File: src/rtl/conv_pkg.sv
// Shared types and helpers for the convolution window address generator.
// Provides the address type, the FILL/RUN state encoding and the circular
// address subtraction used to build sliding-window read addresses.
package conv_pkg;

  localparam int ADDR_W = 8;

  typedef logic [ADDR_W-1:0] addr_t;

  typedef enum logic {
    FILL = 1'b0,
    RUN  = 1'b1
  } state_t;

  // (addr - off) mod size without a modulo operator: bias by size, then fold
  // back once. Valid for addr < size and off <= size.
  function automatic int unsigned wrap_sub(input int unsigned addr,
                                           input int unsigned off,
                                           input int unsigned size);
    int unsigned s;
    s = addr + size - off;
    if (s >= size) s = s - size;
    return s;
  endfunction

endpackage

File: src/rtl/conv_ring_ptr.sv
// Wrapping write-pointer counter for the circular line buffer.
// Advances by one on i_inc and wraps SIZE-1 -> 0.
module conv_ring_ptr #(
  parameter int SIZE = 24,
  parameter int W    = 8
) (
  input  logic         clk,
  input  logic         rst,
  input  logic         i_inc,
  output logic [W-1:0] o_ptr
);

  localparam logic [W-1:0] LAST = W'(SIZE - 1);

  logic [W-1:0] r_ptr;

  // Pointer register: cleared by reset, advances and wraps on each increment.
  always_ff @(posedge clk) begin
    if (!rst) begin
      r_ptr <= '0;
    end else if (i_inc) begin
      r_ptr <= (r_ptr == LAST) ? '0 : r_ptr + W'(1);
    end
  end

  assign o_ptr = r_ptr;

endmodule

File: src/rtl/conv_window_addr_gen.sv
// Streaming front end for the convolution line buffer. Writes each accepted
// sample into a circular buffer and, once a frame holds READ_ADDR_LEN samples,
// presents the window read addresses (index 0 = oldest) to the MAC stage.
// Optional build macro CONV_WINDOW_PERF_CNT_EN adds 32-bit handshake and stall
// counters on ports perf_windows / perf_stalls.
module conv_window_addr_gen #(
  parameter int MEMORY_SIZE   = 24,
  parameter int READ_ADDR_LEN = 8,
  parameter int INPUT_PREC    = 8
) (
  input  logic                                    clk,
  input  logic                                    rst,
  input  logic                                    in_valid,
  output logic                                    in_ready,
  input  logic [INPUT_PREC-1:0]                   in_data,
  input  logic                                    in_last,
  output logic                                    wr_en,
  output logic [INPUT_PREC-1:0]                   wr_addr,
  output logic [INPUT_PREC-1:0]                   wr_data,
  output logic [READ_ADDR_LEN-1:0][INPUT_PREC-1:0] read_addr,
  output logic                                    out_valid,
  input  logic                                    out_ready,
  output logic                                    out_last
`ifdef CONV_WINDOW_PERF_CNT_EN
  ,
  output logic [31:0]                             perf_windows,
  output logic [31:0]                             perf_stalls
`endif
);

  import conv_pkg::*;

  localparam int CNT_W = $clog2(READ_ADDR_LEN + 1);
  localparam logic [CNT_W-1:0] CNT_FULL = CNT_W'(READ_ADDR_LEN);
  localparam logic [CNT_W-1:0] CNT_RUN  = CNT_W'(READ_ADDR_LEN - 1);

  logic                                     w_accept;
  logic                                     w_fire;
  logic [INPUT_PREC-1:0]                    w_wr_ptr;
  logic [READ_ADDR_LEN-1:0][INPUT_PREC-1:0] w_window;
  state_t                                   r_state;
  state_t                                   w_state_nxt;
  logic [CNT_W-1:0]                         r_cnt;
  logic [CNT_W-1:0]                         w_cnt_nxt;
  logic                                     r_out_valid;
  logic                                     r_out_last;
  logic [READ_ADDR_LEN-1:0][INPUT_PREC-1:0] r_read_addr;

  // A held window blocks input so its addresses stay stable until consumed.
  assign in_ready = rst & (~r_out_valid | out_ready);
  assign w_accept = in_valid & in_ready;
  assign w_fire   = w_accept & (r_state == RUN);

  assign wr_en   = w_accept;
  assign wr_addr = w_wr_ptr;
  assign wr_data = in_data;

  conv_ring_ptr #(
    .SIZE (MEMORY_SIZE),
    .W    (INPUT_PREC)
  ) u_wr_ptr (
    .clk   (clk),
    .rst   (rst),
    .i_inc (w_accept),
    .o_ptr (w_wr_ptr)
  );

  // Window ending at the slot being written this cycle, oldest sample first.
  always_comb begin
    w_window = '0;
    for (int i = 0; i < READ_ADDR_LEN; i++) begin
      w_window[i] = INPUT_PREC'(wrap_sub(32'(w_wr_ptr),
                                         32'(READ_ADDR_LEN - 1 - i),
                                         32'(MEMORY_SIZE)));
    end
  end

  // Frame-fill FSM: count samples until a full window exists; in_last restarts.
  always_comb begin
    w_state_nxt = r_state;
    w_cnt_nxt   = r_cnt;
    if (w_accept) begin
      if (in_last) begin
        w_state_nxt = FILL;
        w_cnt_nxt   = '0;
      end else begin
        case (r_state)
          FILL: begin
            w_cnt_nxt = r_cnt + CNT_W'(1);
            if (r_cnt + CNT_W'(1) == CNT_RUN) w_state_nxt = RUN;
          end
          RUN: begin
            if (r_cnt != CNT_FULL) w_cnt_nxt = r_cnt + CNT_W'(1);
          end
          default: begin
            w_state_nxt = FILL;
            w_cnt_nxt   = '0;
          end
        endcase
      end
    end
  end

  // FSM state and frame sample counter registers.
  always_ff @(posedge clk) begin
    if (!rst) begin
      r_state <= FILL;
      r_cnt   <= '0;
    end else begin
      r_state <= w_state_nxt;
      r_cnt   <= w_cnt_nxt;
    end
  end

  // Output window register: load on fire, hold under stall, clear on drain.
  always_ff @(posedge clk) begin
    if (!rst) begin
      r_out_valid <= 1'b0;
      r_out_last  <= 1'b0;
      r_read_addr <= '0;
    end else if (w_fire) begin
      r_out_valid <= 1'b1;
      r_out_last  <= in_last;
      r_read_addr <= w_window;
    end else if (out_ready) begin
      r_out_valid <= 1'b0;
      r_out_last  <= 1'b0;
    end
  end

  assign out_valid = r_out_valid;
  assign out_last  = r_out_last;
  assign read_addr = r_read_addr;

`ifdef CONV_WINDOW_PERF_CNT_EN
  logic [31:0] r_perf_windows;
  logic [31:0] r_perf_stalls;

  // Free-running wrap-around counters of window handshakes and stall cycles.
  always_ff @(posedge clk) begin
    if (!rst) begin
      r_perf_windows <= '0;
      r_perf_stalls  <= '0;
    end else begin
      if (r_out_valid & out_ready)  r_perf_windows <= r_perf_windows + 32'd1;
      if (r_out_valid & ~out_ready) r_perf_stalls  <= r_perf_stalls + 32'd1;
    end
  end

  assign perf_windows = r_perf_windows;
  assign perf_stalls  = r_perf_stalls;
`endif

endmodule

File: config.mk
export PLATFORM = ihp-sg13g2
export DESIGN_NAME = conv_window_addr_gen
export DESIGN_NICKNAME = d
export VERILOG_FILES = /design/src/rtl/conv_pkg.sv /design/src/rtl/conv_ring_ptr.sv /design/src/rtl/conv_window_addr_gen.sv
export SDC_FILE = /design/constraint.sdc
export NUM_CORES = 1
export LEC_CHECK = 0
export BUFFER_PORTS_ARGS = -buffer_cell sg13g2_buf_2
export CAP_MARGIN = 30
export CELL_PAD_IN_SITES_DETAIL_PLACEMENT = 0
export CELL_PAD_IN_SITES_GLOBAL_PLACEMENT = 1
export CORE_MARGIN = 20
export CORE_UTILIZATION = 38
export DETAILED_ROUTE_END_ITERATION = 8
export PLACE_DENSITY = 0.78
export SLEW_MARGIN = 20
export SYNTH_ARGS = -nofsm -noshare
export SYNTH_HDL_FRONTEND = slang
export SYNTH_SLANG_ARGS = --single-unit
export TNS_END_PERCENT = 100
File: constraint.sdc
create_clock -name clk -period 0.9 [get_ports clk]
set_input_delay 0.09 -clock clk [delete_from_list [all_inputs] [get_ports clk]]
set_output_delay 0.09 -clock clk [all_outputs]
set_load 0.01 [all_outputs]
File: ihp-sg13g2_excerpts/config.mk
# Some lines of ihp-sg13g2/config.mk
# A value set with ?= is a default, which the design's own settings replace.
export DONT_USE_CELLS += \
sg13g2_lgcp_1 \
sg13g2_sighold \
sg13g2_slgcp_1 \
sg13g2_dfrbp_2
export IO_PLACER_V ?= Metal2
export IO_PLACER_H ?= Metal3
export CORE_MARGIN ?= 17.5
export PLACE_DENSITY ?= 0.65
export MIN_ROUTING_LAYER    ?= Metal2
export MAX_ROUTING_LAYER    ?= Metal5
File: ihp-sg13g2_excerpts/tech.lef
# Some lines of ihp-sg13g2/lef/sg13g2_tech.lef
LAYER Metal2
  TYPE ROUTING ;
  DIRECTION VERTICAL ;
  PITCH 0.48 ;
  WIDTH 0.20 ;
END Metal2
LAYER Metal3
  TYPE ROUTING ;
  DIRECTION HORIZONTAL ;
  PITCH 0.42 ;
  WIDTH 0.20 ;
END Metal3
LAYER Metal4
  TYPE ROUTING ;
  DIRECTION VERTICAL ;
  PITCH 0.48 ;
  WIDTH 0.20 ;
END Metal4
LAYER Metal5
  TYPE ROUTING ;
  DIRECTION HORIZONTAL ;
  PITCH 0.42 ;
  WIDTH 0.20 ;
END Metal5
# Some lines of ihp-sg13g2/lef/sg13g2_stdcell.lef
SITE CoreSite
  CLASS CORE ;
  SIZE 0.48 BY 3.78 ;
END CoreSite
File: ihp-sg13g2_excerpts/setRC.tcl
# Some lines of ihp-sg13g2/setRC.tcl
# Resistance in kohm and capacitance in pF, per um of wire. Final timing uses extracted values instead.
set_layer_rc -layer Metal2 -resistance 2.53519E-03 -capacitance 1.69121E-04
set_layer_rc -layer Metal3 -resistance 1.54329E-03 -capacitance 1.82832E-04
set_layer_rc -layer Metal4 -resistance 6.31424E-04 -capacitance 1.66454E-04
set_layer_rc -layer Metal5 -resistance 6.84051E-04 -capacitance 8.57431E-05
set_wire_rc -signal -resistance 2.07259E-03 -capacitance 1.73072E-04
set_wire_rc -clock -resistance 2.48603E-03 -capacitance 1.44812E-04
File: ihp-sg13g2_excerpts/cells.lib
/* Parts of the Liberty data used for synthesis and timing (excerpt, values as in the source). It
   holds, for a selection of cell families, the type with the most total area after synthesis of the
   first run. Some cells of the worst setup path after layout of the first run are included. Delay
   tables are given for some arcs of that path, cut to the rows and columns near its slews and
   loads. Of an arc's conditions, only those that set its delay on the path are kept. The other
   tables are samples, cut to their first index points. Other cells, attributes and tables are
   omitted. */
/* ihp-sg13g2/lib/sg13g2_stdcell_typ_1p20V_25C.lib */
library (sg13g2_stdcell_typ_1p20V_25C) {
  delay_model : table_lookup;
  capacitive_load_unit (1,pf);
  leakage_power_unit : "1pW";
  time_unit : "1ns";
  voltage_unit : "1V";
  input_threshold_pct_fall : 50;
  input_threshold_pct_rise : 50;
  nom_temperature : 25;
  nom_voltage : 1.2;
  output_threshold_pct_fall : 50;
  output_threshold_pct_rise : 50;
  slew_lower_threshold_pct_fall : 20;
  slew_lower_threshold_pct_rise : 20;
  slew_upper_threshold_pct_fall : 80;
  slew_upper_threshold_pct_rise : 80;
  operating_conditions (sg13g2_stdcell_typ_1p20V_25C) {
    process : 1;
    temperature : 25;
    voltage : 1.2;
  }
  power_lut_template (POWER_7x7ds1) {
    variable_1 : input_transition_time;
    variable_2 : total_output_net_capacitance;
  }
  lu_table_template (TIMING_DELAY_7x7ds1) {
    variable_1 : input_net_transition;
    variable_2 : total_output_net_capacitance;
  }
  power_lut_template (passive_POWER_7x1ds1) {
    variable_1 : input_transition_time;
  }
  cell (sg13g2_a21oi_1) {
    area : 9.072;
    cell_leakage_power : 114.477;
    pin (Y) {
      direction : "output";
      function : "!((A1*A2)+B1)";
      max_capacitance : 0.3;
      internal_power () {
        related_pin : "B1";
        rise_power (POWER_7x7ds1) {
          index_1 ("0.0186, 0.0966, 0.174");
          index_2 ("0.001, 0.0234");
          values ( \
            "0.00220478, 0.00264468", \
            "0.00214634, 0.00240001", \
            "0.00229774, 0.00232475" \
          );
        }
      }
    }
    pin (A1) {
      direction : "input";
      capacitance : 0.00301392;
      rise_capacitance : 0.00298592;
      fall_capacitance : 0.00304192;
    }
    pin (A2) {
      direction : "input";
      capacitance : 0.00304949;
      rise_capacitance : 0.00309582;
      fall_capacitance : 0.00300316;
    }
    pin (B1) {
      direction : "input";
      capacitance : 0.00287829;
      rise_capacitance : 0.0029488;
      fall_capacitance : 0.00280779;
    }
  }
  cell (sg13g2_a22oi_1) {
    area : 10.8486;
    pin (Y) {
      direction : "output";
      function : "!((A1*A2)+(B1*B2))";
      max_capacitance : 0.3;
      timing () {
        related_pin : "B1";
        timing_sense : negative_unate;
        timing_type : combinational;
        when : "(A1 * !A2)";
        cell_rise (TIMING_DELAY_7x7ds1) {
          index_1 ("0.0186, 0.0966, 0.174");
          index_2 ("0.001, 0.0234, 0.039");
          values ( \
            "0.0570122, 0.189285, 0.279486", \
            "0.0875936, 0.225227, 0.315707", \
            "0.108453, 0.259634, 0.350844" \
          );
        }
      }
    }
    pin (A1) {
      direction : "input";
      capacitance : 0.00310361;
      rise_capacitance : 0.00308057;
      fall_capacitance : 0.00312665;
    }
    pin (A2) {
      direction : "input";
      capacitance : 0.00309569;
      rise_capacitance : 0.00314706;
      fall_capacitance : 0.00304433;
    }
    pin (B1) {
      direction : "input";
      capacitance : 0.00303787;
      rise_capacitance : 0.00317505;
      fall_capacitance : 0.0029007;
    }
    pin (B2) {
      direction : "input";
      capacitance : 0.00301539;
      rise_capacitance : 0.00307879;
      fall_capacitance : 0.002952;
    }
  }
  cell (sg13g2_buf_1) {
    area : 7.2576;
    cell_leakage_power : 110.317;
    pin (X) {
      direction : "output";
      function : "A";
      max_capacitance : 0.3;
    }
    pin (A) {
      direction : "input";
      capacitance : 0.00226339;
      rise_capacitance : 0.00229273;
      fall_capacitance : 0.00223405;
    }
  }
  cell (sg13g2_buf_4) {
    area : 14.5152;
    pin (X) {
      direction : "output";
      function : "A";
      max_capacitance : 1.2;
      timing () {
        related_pin : "A";
        timing_sense : positive_unate;
        timing_type : combinational;
        cell_rise (TIMING_DELAY_7x7ds1) {
          index_1 ("0.0966, 0.174");
          index_2 ("0.001, 0.0936");
          values ( \
            "0.112562, 0.189354", \
            "0.142069, 0.221334" \
          );
        }
      }
    }
    pin (A) {
      direction : "input";
      capacitance : 0.00370215;
      rise_capacitance : 0.0038592;
      fall_capacitance : 0.00354511;
    }
  }
  cell (sg13g2_buf_8) {
    area : 23.5872;
    pin (X) {
      direction : "output";
      function : "A";
      max_capacitance : 2.4;
      timing () {
        related_pin : "A";
        timing_sense : positive_unate;
        timing_type : combinational;
        cell_fall (TIMING_DELAY_7x7ds1) {
          index_1 ("0.0186, 0.0966");
          index_2 ("0.001, 0.1872");
          values ( \
            "0.0630408, 0.128584", \
            "0.100198, 0.166951" \
          );
        }
      }
    }
    pin (A) {
      direction : "input";
      capacitance : 0.00856578;
      rise_capacitance : 0.00870885;
      fall_capacitance : 0.00842272;
    }
  }
  cell (sg13g2_dfrbpq_1) {
    area : 48.9888;
    cell_leakage_power : 510.516;
    pin (Q) {
      direction : "output";
      function : "IQ";
      max_capacitance : 0.3;
    }
    pin (CLK) {
      direction : "input";
      capacitance : 0.00276968;
      rise_capacitance : 0.00296935;
      fall_capacitance : 0.00253673;
      internal_power () {
        rise_power (passive_POWER_7x1ds1) {
          index_1 ("0.0186, 0.0966, 0.174");
          values ( \
            "0.0110468, 0.0106605, 0.0106869" \
          );
        }
      }
    }
    pin (D) {
      direction : "input";
      capacitance : 0.00141962;
      rise_capacitance : 0.00140953;
      fall_capacitance : 0.00142972;
    }
    pin (RESET_B) {
      direction : "input";
      capacitance : 0.00508666;
      rise_capacitance : 0.00509659;
      fall_capacitance : 0.00507838;
    }
    ff (IQ,IQN) {
      clear : "RESET_B'";
      clocked_on : "CLK";
      next_state : "D";
    }
  }
  cell (sg13g2_dfrbpq_2) {
    area : 50.8032;
    pin (Q) {
      direction : "output";
      function : "IQ";
      max_capacitance : 0.6;
      timing () {
        related_pin : "CLK";
        timing_sense : non_unate;
        timing_type : rising_edge;
        cell_fall (TIMING_DELAY_7x7ds1) {
          index_1 ("0.0186, 0.0966, 0.174");
          index_2 ("0.001, 0.0468, 0.078");
          values ( \
            "0.166796, 0.229169, 0.264228", \
            "0.204373, 0.266674, 0.301771", \
            "0.229688, 0.291984, 0.327085" \
          );
        }
      }
    }
    pin (CLK) {
      direction : "input";
      capacitance : 0.00277906;
      rise_capacitance : 0.00297907;
      fall_capacitance : 0.00254571;
    }
    pin (D) {
      direction : "input";
      capacitance : 0.00142328;
      rise_capacitance : 0.00141333;
      fall_capacitance : 0.00143324;
    }
    pin (RESET_B) {
      direction : "input";
      capacitance : 0.00513072;
      rise_capacitance : 0.00514108;
      fall_capacitance : 0.00512209;
    }
    ff (IQ,IQN) {
      clear : "RESET_B'";
      clocked_on : "CLK";
      next_state : "D";
    }
  }
  cell (sg13g2_nand2_1) {
    area : 7.2576;
    cell_leakage_power : 81.2456;
    pin (Y) {
      direction : "output";
      function : "!(A*B)";
      max_capacitance : 0.3;
      timing () {
        related_pin : "B";
        timing_sense : negative_unate;
        timing_type : combinational;
        cell_fall (TIMING_DELAY_7x7ds1) {
          index_1 ("0.0186, 0.0966, 0.174");
          index_2 ("0.001, 0.0234, 0.039");
          values ( \
            "0.0350609, 0.128175, 0.191859", \
            "0.0596944, 0.16506, 0.229528", \
            "0.0739712, 0.196359, 0.264002" \
          );
        }
      }
    }
    pin (A) {
      direction : "input";
      capacitance : 0.00288593;
      rise_capacitance : 0.00292764;
      fall_capacitance : 0.00284422;
    }
    pin (B) {
      direction : "input";
      capacitance : 0.00297812;
      rise_capacitance : 0.00309603;
      fall_capacitance : 0.0028602;
    }
  }
  cell (sg13g2_o21ai_1) {
    area : 9.072;
    pin (Y) {
      direction : "output";
      function : "!((A1+A2)*B1)";
      max_capacitance : 0.3;
      timing () {
        related_pin : "A1";
        timing_sense : negative_unate;
        timing_type : combinational;
        cell_rise (TIMING_DELAY_7x7ds1) {
          index_1 ("0.0186, 0.0966");
          index_2 ("0.001, 0.0234, 0.039");
          values ( \
            "0.0668415, 0.223627, 0.330984", \
            "0.0953483, 0.256032, 0.363672" \
          );
        }
      }
    }
    pin (A1) {
      direction : "input";
      capacitance : 0.00337155;
      rise_capacitance : 0.00346418;
      fall_capacitance : 0.00327892;
    }
    pin (A2) {
      direction : "input";
      capacitance : 0.0033406;
      rise_capacitance : 0.00352754;
      fall_capacitance : 0.00315366;
    }
    pin (B1) {
      direction : "input";
      capacitance : 0.00320963;
      rise_capacitance : 0.00329962;
      fall_capacitance : 0.00311964;
    }
  }
}
== Word-level counts from Yosys, hierarchy flattened ==
Index checks and enable logic that the tools add are counted.

* Equal/unequal tests: 4
* Add/sub/neg operators: 18
* Bitwise logic cells: 6
* Multiplexer cells: 18
* Order comparisons: 8
* Reductions and logical operators: 2

{| class="wikitable"
|+ Operators by type and width
! cell !! number
|-
| $ge A32 B5 Y1 const B || 7
|-
| $mux W8 || 9
|-
| $sub A8 B5 Y8 const B || 8
|-
| $sub A9 B3 Y10 const B || 4
|-
| $sub A9 B2 Y10 const B || 2
|-
| $sub A9 B1 Y10 const B || 1
|-
| $add A8 B5 Y9 const B || 1
|-
| $ge A9 B5 Y1 const B || 1
|-
| $add A8 B1 Y8 const B || 1
|-
| $eq A8 B5 Y1 const B || 1
|-
| $mux W4 || 2
|-
| $pmux W4 S2 || 1
|-
| $mux W1 || 6
|-
| $add A4 B1 Y4 const B || 1
|-
| $eq A4 B3 Y1 const B || 1
|-
| $ne A4 B4 Y1 const B || 1
|-
| $and A1 B1 Y1 || 3
|-
| $ne A3 B2 Y1 const B || 1
|-
| $not A1 Y1 || 2
|-
| $reduce_and A2 Y1 || 1
|-
| $reduce_bool A2 Y1 || 1
|-
| $or A1 B1 Y1 || 1
|}

* Output and inout port bits: 84
* Register bits after elaboration: 79

== Logic depth before layout (Yosys ltp) ==
Gate-level depths: netlist of the first run.

* Depth after elaboration: 6
* Gate-level depth with buffers: 7
* Gate-level depth less buffers: 5

== Cells and area by module ==
From an unflattened synthesis of the first run, not the netlist that was laid out.

* Cell total of the unflattened synthesis: 410
* Area, all modules: 6482.2 sq um

{| class="wikitable"
|+ By module, submodules not included
! module !! cells each !! instances !! sequential area each (sq um) !! area each (sq um)
|-
| conv_window_addr_gen || 368 || 1 || 2988.3 || 5743.7
|-
| conv_ring_ptr || 42 || 1 || 391.9 || 738.5
|}

== Worst setup path before layout of the first run ==
Ideal clock, no wire load.

* Kind: reg-to-reg
* Start point: register u_wr_ptr.r_ptr[3] (netlist: u_wr_ptr.o_ptr[3])
* End point: register r_read_addr (netlist bit read_addr[53])
* Arrival time: 0.909 ns
* Period minus slack after synthesis: 1.027 ns
* Path slack: -0.127 ns
* Cell stages (with the launch flop): 6
* Library setup time: 0.118 ns
* Buffers on the path: 1
* Cells stage by stage: dfrbpq_1 buf_8 nor4_2 and2_1 nand3_1 and4_1

* Cells in the longest elaborated chain, start to end: 4

{| class="wikitable"
|+ Ends and longest elaborated chain
! item !! line !! RTL
|-
| start, declared || conv_ring_ptr.sv:15 || <nowiki>logic [W-1:0] r_ptr;</nowiki>
|-
| start signal, assigned || conv_ring_ptr.sv:22 || <nowiki>r_ptr <= (r_ptr == LAST) ? '0 : r_ptr + W'(1);</nowiki>
|-
| $add A8 B5 Y9 (*) || conv_pkg.sv:21 || <nowiki>s = addr + size - off;</nowiki>
|-
| $sub A9 B1 Y10 (*) || conv_pkg.sv:21 ||
|-
| $ge A32 B5 Y1 or $sub A8 B5 Y8 (tied branches) || conv_pkg.sv:22 || <nowiki>if (s >= size) s = s - size;</nowiki>
|-
| $mux W8 (*) || conv_pkg.sv:22 ||
|-
| end signal, assigned || conv_window_addr_gen.sv:124 || <nowiki>r_read_addr <= w_window;</nowiki>
|-
| end, declared || conv_window_addr_gen.sv:47 || <nowiki>logic [READ_ADDR_LEN-1:0][INPUT_PREC-1:0] r_read_addr;</nowiki>
|}

Every way passes the cells marked *; elsewhere a longest branch is shown, timed or not.
A chain may end at the register's enable or synchronous reset.

== Worst setup path in the final report of the first run ==
* Start point: register u_wr_ptr.r_ptr[0] (netlist: u_wr_ptr.o_ptr[0])
* End point: register r_read_addr (netlist bit read_addr[22])

* Cells in the longest elaborated chain, start to end: 4

{| class="wikitable"
|+ Ends and longest elaborated chain
! item !! line
|-
| $add A8 B5 Y9 (*) || conv_pkg.sv:21
|-
| $sub A9 B3 Y10 (*) || conv_pkg.sv:21
|-
| $ge A32 B5 Y1 or $sub A8 B5 Y8 (tied branches) || conv_pkg.sv:22
|-
| $mux W8 (*) || conv_pkg.sv:22
|}

Marks and branches as above.

== The excerpt's cells in the synthesized netlist of the first run ==
{| class="wikitable"
|+ Instances and area
! cell !! number !! area of all instances (sq um)
|-
| dfrbpq_1 || 69 || 3380.2
|-
| a21oi_1 || 59 || 535.2
|-
| nand2_1 || 49 || 355.6
|-
| buf_1 || 44 || 319.3
|-
| o21ai_1 || 35 || 317.5
|-
| a22oi_1 || 6 || 65.1
|-
| buf_8 || 2 || 47.2
|-
| buf_4 || 1 || 14.5
|-
| other types (24) || 163 || 1544.1
|-
| total || 428 || 6578.8
|}

== Cell delays on the worst setup path of the routed design of the first run ==
Loads are pin plus wire capacitance. Wire resistance can move a delay away from a plain table lookup.

* Kind: reg-to-reg
* Launch clock arrival: 0.3314 ns

{| class="wikitable"
|+ Arcs
! cell !! arc !! transitions !! input wire delay (ns) !! input transition (ns) !! load (pF) !! arc delay (ns)
|-
| dfrbpq_2 || CLK->Q || rise->fall || 0.0000 || 0.0316 || 0.0364 || 0.2210
|-
| buf_8 || A->X || fall->fall || 0.0005 || 0.0684 || 0.0100 || 0.0899
|-
| o21ai_1 || A1->Y || fall->rise || 0.0001 || 0.0211 || 0.0141 || 0.1595
|-
| buf_4 || A->X || rise->rise || 0.0002 || 0.1682 || 0.0554 || 0.1859
|-
| nand2_1 || B->Y || rise->fall || 0.0009 || 0.0738 || 0.0051 || 0.0709
|-
| a22oi_1 || B1->Y || fall->rise || 0.0001 || 0.0449 || 0.0103 || 0.1229
|-
| a21oi_2 || A1->Y || rise->fall || 0.0002 || 0.1234 || 0.0063 || 0.0832
|}

* Arrival time: 1.2668 ns
* Required time: 1.1112 ns
* Path slack: -0.1557 ns

==> qor.txt, run 1 <==
DETAILED ROUTING
--------------------------------------------------------------------------------------
Number of vias in the routed layout .....................................         3783
Final antenna-violating net count .......................................            0
Vias/cell ...............................................................         5.38
1st-iter DRT viols ......................................................          213
Post-route DRC ..........................................................            0
Number of optimization iterations in the first detailed-route pass ......            4
Drt wl/cell .............................................................      23.5 µm
Total wire length after detailed routing ................................      16.5 mm

FLOORPLANNING
--------------------------------------------------------------------------------------
Core Area ...............................................................    16800 µm²
I/O pin count ...........................................................           97
Die Footprint ...........................................................    29400 µm²
Overall die width .......................................................       172 µm
Starting utilization of the core area ...................................        39.1%
DIE HEIGHT ..............................................................       172 µm
Row cnt .................................................................           34
Tapcells ................................................................            0

CELLS AND AREA
--------------------------------------------------------------------------------------
Core Util, Final ........................................................        60.7%
Antenna Diode Count .....................................................            0
Post-layout net count ...................................................          707
Multi-input combinational cell area .....................................     2940 µm²
Layout fillers ..........................................................          885
Fraction of final layout cells with drive strength greater than 1 .......        34.9%
Register cell area after layout .........................................     3400 µm²
Area growth syn-to-layout ...............................................        55.3%
Layout Cell Area excl Fill ..............................................    10200 µm²

PLACED DESIGN
--------------------------------------------------------------------------------------
Placer Congestion .......................................................        0.496
Placed instance area ....................................................     8440 µm²
Count of input and output buffers .......................................           80
Post-place setup slack ..................................................      -173 ps
Half-perimeter wire length after placement ..............................      11.9 mm

JOB
--------------------------------------------------------------------------------------
Max-cap viol count ......................................................            0

GRT
--------------------------------------------------------------------------------------
Initial antenna violation count .........................................            0
GR Overflow Total .......................................................            0
Number of global-route vias before repair ...............................         3810
Global routing usage on Metal4 ..........................................      0.0314%
Total GRT Usage .........................................................        7.25%
Wire length of the first global-routing pass ............................      24.1 mm
Pin count of the biggest net entering global routing ....................           17
GR Util Metal2 ..........................................................        18.2%
Global routing's busiest layer ..........................................       Metal2
GRT Metal3 Usage ........................................................        11.5%

TIMING
--------------------------------------------------------------------------------------
Final period demand of the worst path ...................................      1060 ps
Tcrit/Tclk final ........................................................         117%
RSZ-0062 raised after global routing ....................................         true
Max-fanout violation count ..............................................            1
Final Hold Violating Endpoints ..........................................            0
Transition time at the pin with the least slew margin ...................       201 ps
Final Worst Setup Slack .................................................      -156 ps
Worst slew margin .......................................................        92.0%
Fmax ....................................................................    0.947 GHz
Number of max-slew violations in the final report .......................            0
Clock tree skew after final layout ......................................      4.37 ps
Endpoints failing setup .................................................           52

WORST SETUP PATH
--------------------------------------------------------------------------------------
Internal reg-to-reg setup slack .........................................      -160 ps
Crit path kind .......................................................... register to register
Worst reg2reg path startpoint ........................................... u_wr_ptr.o_ptr[0]
Startpoint types ........................................................     register
Critical path data arrival time .........................................      1270 ps
Critical Path Start ..................................................... u_wr_ptr.o_ptr[0]
Crit Path Max Fanout ....................................................            8
Worst Path Required .....................................................      1110 ps
Cells on worst reg2reg path .............................................            6
End of the worst register-to-register path .............................. read_addr[22]
Category of the worst setup path capture point ..........................     register

POWER
--------------------------------------------------------------------------------------
IR Drop Worst-Case VDD ..................................................      8.99 mV
Design Power ............................................................      6.75 mW
Reported leakage power ..................................................       497 nW
Power density over cell area ............................................   661 nW/µm²

SYNTH
--------------------------------------------------------------------------------------
Sequential cell area fraction in the yosys report .......................        51.4%
Synth Warn # ............................................................            1
Flip-flop and latch count after synthesis ...............................           69
Gate Count Post-Synth ...................................................          428
Number of distinct standard cells referenced by the synthesized netlist .           32
Summed instance area of the synthesized netlist .........................     6580 µm²
Post-synthesis average cell area ........................................     15.4 µm²

CLOCK NETWORK
--------------------------------------------------------------------------------------
CTS Sinks ...............................................................           69
Number of levels the H-tree was split into ..............................            4
Inserted Clock Buffers ..................................................           17
Cell at the root of the clock tree ...................................... sg13g2_buf_4
Register clock-pin slew on the reported worst setup and hold paths ......        30 ps
TritonCTS clock tree ....................................................        built
Clock latency on the worst-skew pair ....................................       340 ps
CTS max path bufs .......................................................            2

WORST HOLD PATH
--------------------------------------------------------------------------------------
Endpoint of the worst hold-timing path ..................................     out_last
Startpoint of the lowest-slack hold path ................................    out_ready
Hold Crit Class ......................................................... primary input to register
Worst hold path depth ...................................................            4

STATUS
--------------------------------------------------------------------------------------
Failing checks .......................................................... max-fanout violations, negative setup slack
Outcome ................................................................. finished, violations left

cell type report:
class | count | share of cell area, %
Inverter | 12 | 0.746
Timing Repair Buffer | 238 | 27.9
Clock buffer | 17 | 3.84
Clock inverter | 11 | 0.586
Multi-Input combinational cell | 287 | 28.7
Sequential cell | 69 | 33.3
Tie cell | 69 | 4.90
worst max-delay path, cell delays in order (launching register included):
cell and delay, ps:
sg13g2_dfrbpq_2 220, sg13g2_buf_8 90, sg13g2_o21ai_1 160, sg13g2_buf_4 190
sg13g2_nand2_1 70, sg13g2_a22oi_1 120, sg13g2_a21oi_2 80
how the worst max path moves through the flow:
stage | end | cells past startpoint
after floorplan | read_addr[5] | 5
after global placement | read_addr[38] | 5
after detailed placement | read_addr[37] | 5
after CTS | wr_en | 5
after global routing | read_addr[22] | 6
final | read_addr[22] | 6
stage by stage:
stage          TNS (ps)  hold slack, ps  instances
2_1_floorplan     -1760             177        496
5_1_grt           -5360            63.2        703
4_1_cts           -1240            46.7        681
3_5_place_dp      -4030             180        638
3_3_place_gp      -3360             180        638
6_report          -3420            55.5        703
report_power, final:
part	internal (mW)	switching [mW]	total (mW)
Clock	1.38	0.894	2.27
Combinational	0.142	0.168	0.310
Sequential	4.16	0.0103	4.17
timing repair:
item | 4_1_cts | 5_1_grt
hold buffers | 1 | 0
hold endpoints to repair | 2 | 0
resized for setup | 77 | 77
pin swaps | 16 | 39
gates cloned | 0 | 0
endpoints found under the setup margin | 71 | 75
setup buffers | 20 | 25
flip-flops by register name (all words and copies together) (netlist names):
| signal | cells |
|---|---|
| out_valid | 1 |
| r_cnt | 4 |
| r_state | 1 |
| read_addr | 54 |
| u_wr_ptr.o_ptr | 8 |
| out_last | 1 |
kinds of logic (layout without fill, tap and decap cells):
family / count (synthesis) / count (layout) / synth area share [%]
buf+inv: 71 / 278 / 8.44
compound gates: 106 / 106 / 15.2
other cells: 1 / 69 / 0.110
xor+xnor: 7 / 7 / 1.54
flops: 69 / 69 / 51.4
simple gates: 174 / 174 / 23.3
cell usage after synthesis:
library cell,n,area (µm²)
sg13g2_a21o_1,3,38.1
sg13g2_a21oi_1,59,535
sg13g2_a21oi_2,1,14.5
sg13g2_a221oi_1,2,29.0
sg13g2_a22oi_1,6,65.1
sg13g2_and2_1,7,63.5
sg13g2_and3_1,10,127
sg13g2_and4_1,3,43.5
sg13g2_buf_1,44,319
sg13g2_buf_2,12,109
sg13g2_buf_4,1,14.5
sg13g2_buf_8,2,47.2
sg13g2_dfrbpq_1,69,3380
sg13g2_inv_1,12,65.3
sg13g2_nand2_1,49,356
sg13g2_nand2b_1,9,81.6
sg13g2_nand3_1,25,227
sg13g2_nand3b_1,2,25.4
sg13g2_nand4_1,5,54.4
sg13g2_nor2_1,33,240
sg13g2_nor2b_1,2,18.1
sg13g2_nor2b_2,1,12.7
sg13g2_nor3_1,19,172
sg13g2_nor3_2,1,16.3
sg13g2_nor4_1,3,32.7
sg13g2_nor4_2,1,21.8
sg13g2_o21ai_1,35,318
sg13g2_or2_1,2,18.1
sg13g2_or3_1,2,25.4
sg13g2_tiehi,1,7.26
sg13g2_xnor2_1,5,72.6
sg13g2_xor2_1,2,29.0
per-layer routing:
metal | share of wire [%] | wire length, µm
Metal5 | 0 | 0
Metal4 | 4.1 | 676
Metal3 | 43 | 7120
Metal2 | 53 | 8740
placed cells by master, fill, tap and decap left out, types with 11 or more instances in the layout:
cell               n
sg13g2_nor2_1     28
sg13g2_tiehi      69
sg13g2_nand3_1    25
sg13g2_inv_1      19
sg13g2_a21oi_1    40
sg13g2_nor3_2     13
sg13g2_buf_8      43
sg13g2_dfrbpq_1   59
sg13g2_buf_2     106
sg13g2_buf_16     11
sg13g2_o21ai_1    35
sg13g2_nand2_1    34
sg13g2_buf_1      84
sg13g2_a21oi_2    20
sg13g2_nand2_2    15
Power figures use the tool's default switching activity.
==> run 2: changes to the inputs <==
Settings changed: CORE_ASPECT_RATIO from default to 1.2, PLACE_DENSITY 0.78 to 0.89.
==> qor.txt, run 2 (synthesis gave the netlist of run 1 again) <==
GRT
-------------------------------------------------------------------------------------
Initial antenna violation count ........................................            0
Total GRT Usage ........................................................        7.73%
Pin count of the biggest net entering global routing ...................           17
GR Overflow Total ......................................................            0
Wire length of the first global-routing pass ...........................      25.4 mm
Number of global-route vias before repair ..............................         3774

DETAILED ROUTING
-------------------------------------------------------------------------------------
Metal2 routed wirelength after detailed routing ........................      9.54 mm
Post-route DRC .........................................................            0
Sum of Metal4 wire segment lengths after detailed routing ..............      1.11 mm
Vias/cell ..............................................................         5.70
Drt wl/cell ............................................................      25.0 µm
Number of optimization iterations in the first detailed-route pass .....            4
Total wire length after detailed routing ...............................      17.3 mm
Number of vias in the routed layout ....................................         3952
1st-iter DRT viols .....................................................          296
Final antenna-violating net count ......................................            0
Total Metal3 wirelength after detailed routing .........................      6.63 mm

TIMING
-------------------------------------------------------------------------------------
Transition time at the pin with the least slew margin ..................       193 ps
Number of max-slew violations in the final report ......................            0
Max-fanout violation count .............................................            1
Fmax ...................................................................    0.988 GHz
Tcrit/Tclk final .......................................................         112%
Final Worst Setup Slack ................................................      -112 ps
Final Hold Violating Endpoints .........................................            0
RSZ-0062 raised after global routing ...................................         true
Endpoints failing setup ................................................           56
Final period demand of the worst path ..................................      1010 ps
Min Hold Slack .........................................................      20.4 ps
Worst slew margin ......................................................        92.3%
Clock tree skew after final layout .....................................      3.37 ps

WORST SETUP PATH
-------------------------------------------------------------------------------------
CP cell instances ...................................................... buf_8 -> nor3_2 -> buf_8 -> nand2_1 -> a221oi_1 -> nand2b_1
Highest-delay cell along the critical path ............................. sg13g2_dfrbpq_2
Startpoint types .......................................................     register
Category of the worst setup path capture point .........................     register
Critical path data arrival time ........................................      1190 ps
Crit Path Max Fanout ...................................................            8
Cells on worst reg2reg path ............................................            6
Crit path kind ......................................................... register to register
Crit-path most repeated cell ........................................... sg13g2_buf_8
Maximum cell stage delay along the critical path .......................       200 ps
Worst Path Required ....................................................      1080 ps

FLOORPLANNING
-------------------------------------------------------------------------------------
Row cnt ................................................................           37
I/O pin count ..........................................................           97
DIE HEIGHT .............................................................       184 µm
Starting utilization of the core area ..................................        39.4%
Overall die width ......................................................       160 µm
Core Area ..............................................................    16700 µm²
Tapcells ...............................................................            0
Die Footprint ..........................................................    29500 µm²

WORST HOLD PATH
-------------------------------------------------------------------------------------
Worst hold path depth ..................................................            2
Hold Crit Class ........................................................ primary input to register

CLOCK NETWORK
-------------------------------------------------------------------------------------
Register clock-pin slew on the reported worst setup and hold paths .....        30 ps
TritonCTS clock tree ...................................................        built
CTS Sinks ..............................................................           69
Cell at the root of the clock tree ..................................... sg13g2_buf_8
Inserted Clock Buffers .................................................           17
Number of levels the H-tree was split into .............................            4
Clock latency on the worst-skew pair ...................................       300 ps
CTS max path bufs ......................................................            2

CELLS AND AREA
-------------------------------------------------------------------------------------
Post-layout net count ..................................................          697
Most frequent cells in the layout ...................................... sg13g2_buf_2 (102), sg13g2_buf_1 (71), sg13g2_tiehi (69), sg13g2_dfrbpq_1 (62), sg13g2_a21oi_1 (42)
Most frequent standard cell in the layout excluding fill and tap cells . sg13g2_buf_2
Fraction of final layout cells with drive strength greater than 1 ......        35.1%
Area growth syn-to-layout ..............................................        60.5%
Antenna Diode Count ....................................................            0
Core Util, Final .......................................................        63.2%
Flip-flop count of the largest register, all copies and words added ....           54
Layout fillers .........................................................          826

POWER
-------------------------------------------------------------------------------------
IR Drop Worst-Case VDD .................................................      19.0 mV
Reported leakage power .................................................       480 nW
Power density over cell area ...........................................   784 nW/µm²

STATUS
-------------------------------------------------------------------------------------
Failing checks ......................................................... max-fanout violations, negative setup slack
Outcome ................................................................ finished, violations left

JOB
-------------------------------------------------------------------------------------
Max-cap viol count .....................................................            0

PLACED DESIGN
-------------------------------------------------------------------------------------
Placer Congestion ......................................................        0.487
Count of input and output buffers ......................................           80
Half-perimeter wire length after placement .............................      12.4 mm

[run 2: cell count changes in the layout (fill, tap and decap cells not counted), sizes merged]
cell	delta
buf	-9
dlygate4sd3	-1
[run 2: per-stage QoR]
stage          power (mW)  TNS [ps]  worst slack, ps  cells  area [µm²]
6_report             8.28     -3500             -112    693       10600
5_1_grt              8.48     -6580             -184    693       10600
4_1_cts              8.27     -2210            -89.2    678       10100
3_5_place_dp         4.42     -3550             -142    634        8460
3_3_place_gp         4.42     -2410             -105    634        8460
2_1_floorplan        4.35     -1760             -106    496        7200
[run 2: final timing paths]
check                    start       endpoint  slack [ps]
max          u_wr_ptr.o_ptr[3]   read_addr[5]        -110
min                    in_last        r_state          20
max reg2reg  u_wr_ptr.o_ptr[3]   read_addr[5]        -110
min reg2reg      read_addr[15]  read_addr[15]         290
[run 2: cell type report]
cell class | instances | area [µm²] | share of cell area (%)
Tie cell | 69 | 501 | 4.74
Clock inverter | 11 | 59.9 | 0.567
Clock buffer | 17 | 749 | 7.10
Multi-Input combinational cell | 287 | 2940 | 27.8
Timing Repair Buffer | 228 | 2850 | 27.0
Sequential cell | 69 | 3390 | 32.1
Inverter | 12 | 72.6 | 0.687
[run 2: per-layer routing]
| layer | vias up | part of all wire [%] | GRT usage, % |
|---|---|---|---|
| Metal1 | 1960 | - | - |
| Metal2 | 1816 | 55 | 21.9 |
| Metal3 | 174 | 38 | 10.4 |
| Metal4 | 2 | 6.4 | 0.0932 |
| Metal5 | - | 0.11 | 0 |
[run 2: where the power goes]
group	total [mW]	switching, mW	internal (mW)
Clock	3.82	1.12	2.69
Sequential	4.18	0.00880	4.17
Combinational	0.292	0.170	0.122
[run 2: what timing repair did]
| action | 4_1_cts | 5_1_grt |
|---|---|---|
| setup buffers | 21 | 15 |
| setup endpoints to repair | 72 | 73 |
| gates resized for setup | 106 | 46 |
| hold buffers | 0 | 0 |
| endpoints found under the hold margin | 0 | 0 |
| pin swaps | 44 | 33 |
[run 2: worst max-delay path, delay by kind of cell, from the launching register on]
kind / cells / cell delay [ps]
flip-flops: 1 / 200
AND/OR/NAND/NOR: 3 / 300
buffers and inverters: 2 / 200
AO/OA/AOI/OAI: 1 / 190
==> run 3: changes to the inputs <==
Settings changed: CORE_UTILIZATION 38 to 39, CTS_BUF_LIST from default to sg13g2_buf_8, PLACE_DENSITY 0.89 to 0.91.
==> qor.txt, run 3 (synthesis gave the netlist of run 1 again) <==
CLOCK NETWORK
-------------------------------------------------------------------------------------
TritonCTS clock tree ...................................................        built
Number of levels the H-tree was split into .............................            4
Cell at the root of the clock tree ..................................... sg13g2_buf_8
CTS max path bufs ......................................................            2
Clock latency on the worst-skew pair ...................................       230 ps
Hold buffers post-CTS ..................................................            0
Register clock-pin slew on the reported worst setup and hold paths .....        30 ps
Inserted Clock Buffers .................................................           17
CTS Sinks ..............................................................           69

TIMING
-------------------------------------------------------------------------------------
Fmax ...................................................................     1.01 GHz
Worst slew margin ......................................................        89.9%
Final Hold Violating Endpoints .........................................            0
Final period demand of the worst path ..................................       993 ps
Endpoints failing setup ................................................           59
Transition time at the pin with the least slew margin ..................       254 ps
Max-fanout violation count .............................................            1
Accumulated negative setup slack .......................................     -3050 ps
Clock tree skew after final layout .....................................      4.23 ps
Tcrit/Tclk final .......................................................         110%
Number of max-slew violations in the final report ......................            0
Final Worst Setup Slack ................................................     -92.6 ps
RSZ-0062 raised after global routing ...................................         true

CELLS AND AREA
-------------------------------------------------------------------------------------
Flip-flop count of the largest register, all copies and words added ....           54
Number of standard cells in the final layout excluding fillers .........          694
Fraction of final layout cells with drive strength greater than 1 ......        35.3%
Layout fillers .........................................................          797
Area growth syn-to-layout ..............................................        50.4%
Post-layout net count ..................................................          698
Most frequent standard cell in the layout excluding fill and tap cells . sg13g2_buf_2
Antenna Diode Count ....................................................            0
Most frequent cells in the layout ...................................... sg13g2_buf_2 (114), sg13g2_buf_1 (84), sg13g2_tiehi (69), sg13g2_dfrbpq_1 (60), sg13g2_a21oi_1 (36)

FLOORPLANNING
-------------------------------------------------------------------------------------
DIE HEIGHT .............................................................       182 µm
Die Footprint ..........................................................    28900 µm²
I/O pin count ..........................................................           97
Starting utilization of the core area ..................................        40.9%
Row cnt ................................................................           36
Tapcells ...............................................................            0
Core Area ..............................................................    16100 µm²
Overall die width ......................................................       159 µm

GRT
-------------------------------------------------------------------------------------
GR Overflow Total ......................................................            0
Pin count of the biggest net entering global routing ...................           17
Global routing usage on Metal4 .........................................       0.268%
Initial antenna violation count ........................................            0
GR Util Metal2 .........................................................        20.1%
Global routing's busiest layer .........................................       Metal2
Number of global-route vias before repair ..............................         3734
GRT Metal3 Usage .......................................................        10.5%
Total GRT Usage ........................................................        7.42%
Wire length of the first global-routing pass ...........................      24.3 mm

DETAILED ROUTING
-------------------------------------------------------------------------------------
Post-route DRC .........................................................            0
Number of vias in the routed layout ....................................         3900
Drt wl/cell ............................................................      24.2 µm
Number of optimization iterations in the first detailed-route pass .....            4
Vias/cell ..............................................................         5.62
Final antenna-violating net count ......................................            0
Total wire length after detailed routing ...............................      16.8 mm
1st-iter DRT viols .....................................................          234

JOB
-------------------------------------------------------------------------------------
Max-cap viol count .....................................................            0

POWER
-------------------------------------------------------------------------------------
IR Drop Worst-Case VDD .................................................      11.5 mV
Design Power ...........................................................      6.72 mW
Switching power ........................................................      1.04 mW
Switching Fraction .....................................................        15.6%
Sequential cell fraction of total power ................................        62.1%
Combinational fraction of design power .................................         3.9%
Internal ...............................................................      5.67 mW
Power density over cell area ...........................................   679 nW/µm²
Reported leakage power .................................................       468 nW
Clock share of power ...................................................        34.0%

STATUS
-------------------------------------------------------------------------------------
Outcome ................................................................ finished, violations left
Failing checks ......................................................... max-fanout violations, negative setup slack

WORST SETUP PATH
-------------------------------------------------------------------------------------
Critical path's top delay family ....................................... simple AND/OR/NAND/NOR gates
Maximum cell stage delay along the critical path .......................       240 ps
Crit path kind ......................................................... register to register
Critical path data arrival time ........................................      1100 ps
Worst Path Required ....................................................      1010 ps
CP cell instances ...................................................... and4_1 -> nand4_1 -> buf_1 -> xnor2_1 -> nor2_1
Startpoint types .......................................................     register
Highest-delay cell along the critical path ............................. sg13g2_dfrbpq_2
Category of the worst setup path capture point .........................     register
Buffers & Inverters on Critical Path ...................................            1
Crit Path Max Fanout ...................................................            8

PLACED DESIGN
-------------------------------------------------------------------------------------
Inst Count DP ..........................................................          639
Placer Congestion ......................................................        0.510
Half-perimeter wire length after placement .............................      12.2 mm
Count of input and output buffers ......................................           80

WORST HOLD PATH
-------------------------------------------------------------------------------------
Hold Crit Class ........................................................ primary input to register

## run 3: changes by cell type in the layout (fill, tap and decap cells not counted), moves of 3 or more
cell,delta
sg13g2_a21oi_1,-6
sg13g2_a21oi_2,+6
sg13g2_buf_1,+13
sg13g2_buf_16,-15
sg13g2_buf_2,+12
sg13g2_buf_8,-11
sg13g2_inv_1,-3
sg13g2_inv_2,+4
sg13g2_nand2_1,-3
sg13g2_nand2_2,+3
## run 3: final cells by class
type	instances	area (µm²)	share of cell area (%)
inverters	12	74.4	0.752
flip-flops and latches	69	3400	34.3
multi-input cells	287	2980	30.1
tie cells	69	501	5.06
clock buffers	17	401	4.05
clock inverters	11	59.9	0.605
repair buffers	229	2490	25.2
## run 3: power groups by stage
stage / registers [mW] / logic (mW) / clock network [mW]
detailed placement: 4.21 / 0.211 / 0
floorplan: 4.20 / 0.142 / 0
CTS: 4.17 / 0.228 / 2.32
finish: 4.17 / 0.259 / 2.28
global placement: 4.21 / 0.209 / 0
global route: 4.17 / 0.284 / 2.45
## run 3: per-stage QoR
stage | hold slack (ps) | util (%) | cell area (µm²) | setup WS, ps
after floorplan | 177 | - | 7200 | -106
after global placement | 180 | 52.6 | 8460 | -102
after detailed placement | 180 | 52.6 | 8460 | -137
after CTS | 57.5 | 59.0 | 9480 | -80.7
after global routing | 67.1 | 61.6 | 9900 | -152
final | 78.0 | 61.6 | 9900 | -92.6
## run 3: per-layer routing
layer / wire, µm / vias up
Metal1: - / 1955
Metal2: 9140 / 1791
Metal3: 6640 / 148
Metal4: 976 / 6
Metal5: 27 / -
## run 3: timing repair
action | 4_1_cts | 5_1_grt
gates resized for setup | 75 | 62
setup endpoints to repair | 67 | 74
setup buffers | 19 | 14
pin swaps | 34 | 46
endpoints found under the hold margin | 0 | 0
## run 3: worst register-to-register path: stages, from the launching register on
cell	delay (ps)
sg13g2_dfrbpq_2	240
sg13g2_and4_1	200
sg13g2_nand4_1	160
sg13g2_buf_1	120
sg13g2_xnor2_1	100
sg13g2_nor2_1	60
## run 3: final timing paths
check | startpoint | end | slack [ps] | depth (start not counted)
worst max-delay path | u_wr_ptr.o_ptr[2] | u_wr_ptr.o_ptr[5] | -90 | 5
worst min register to register | read_addr[15] | read_addr[15] | 290 | 2
worst min-delay path | in_last | r_state | 80 | 2
worst max register to register | u_wr_ptr.o_ptr[2] | u_wr_ptr.o_ptr[5] | -90 | 5
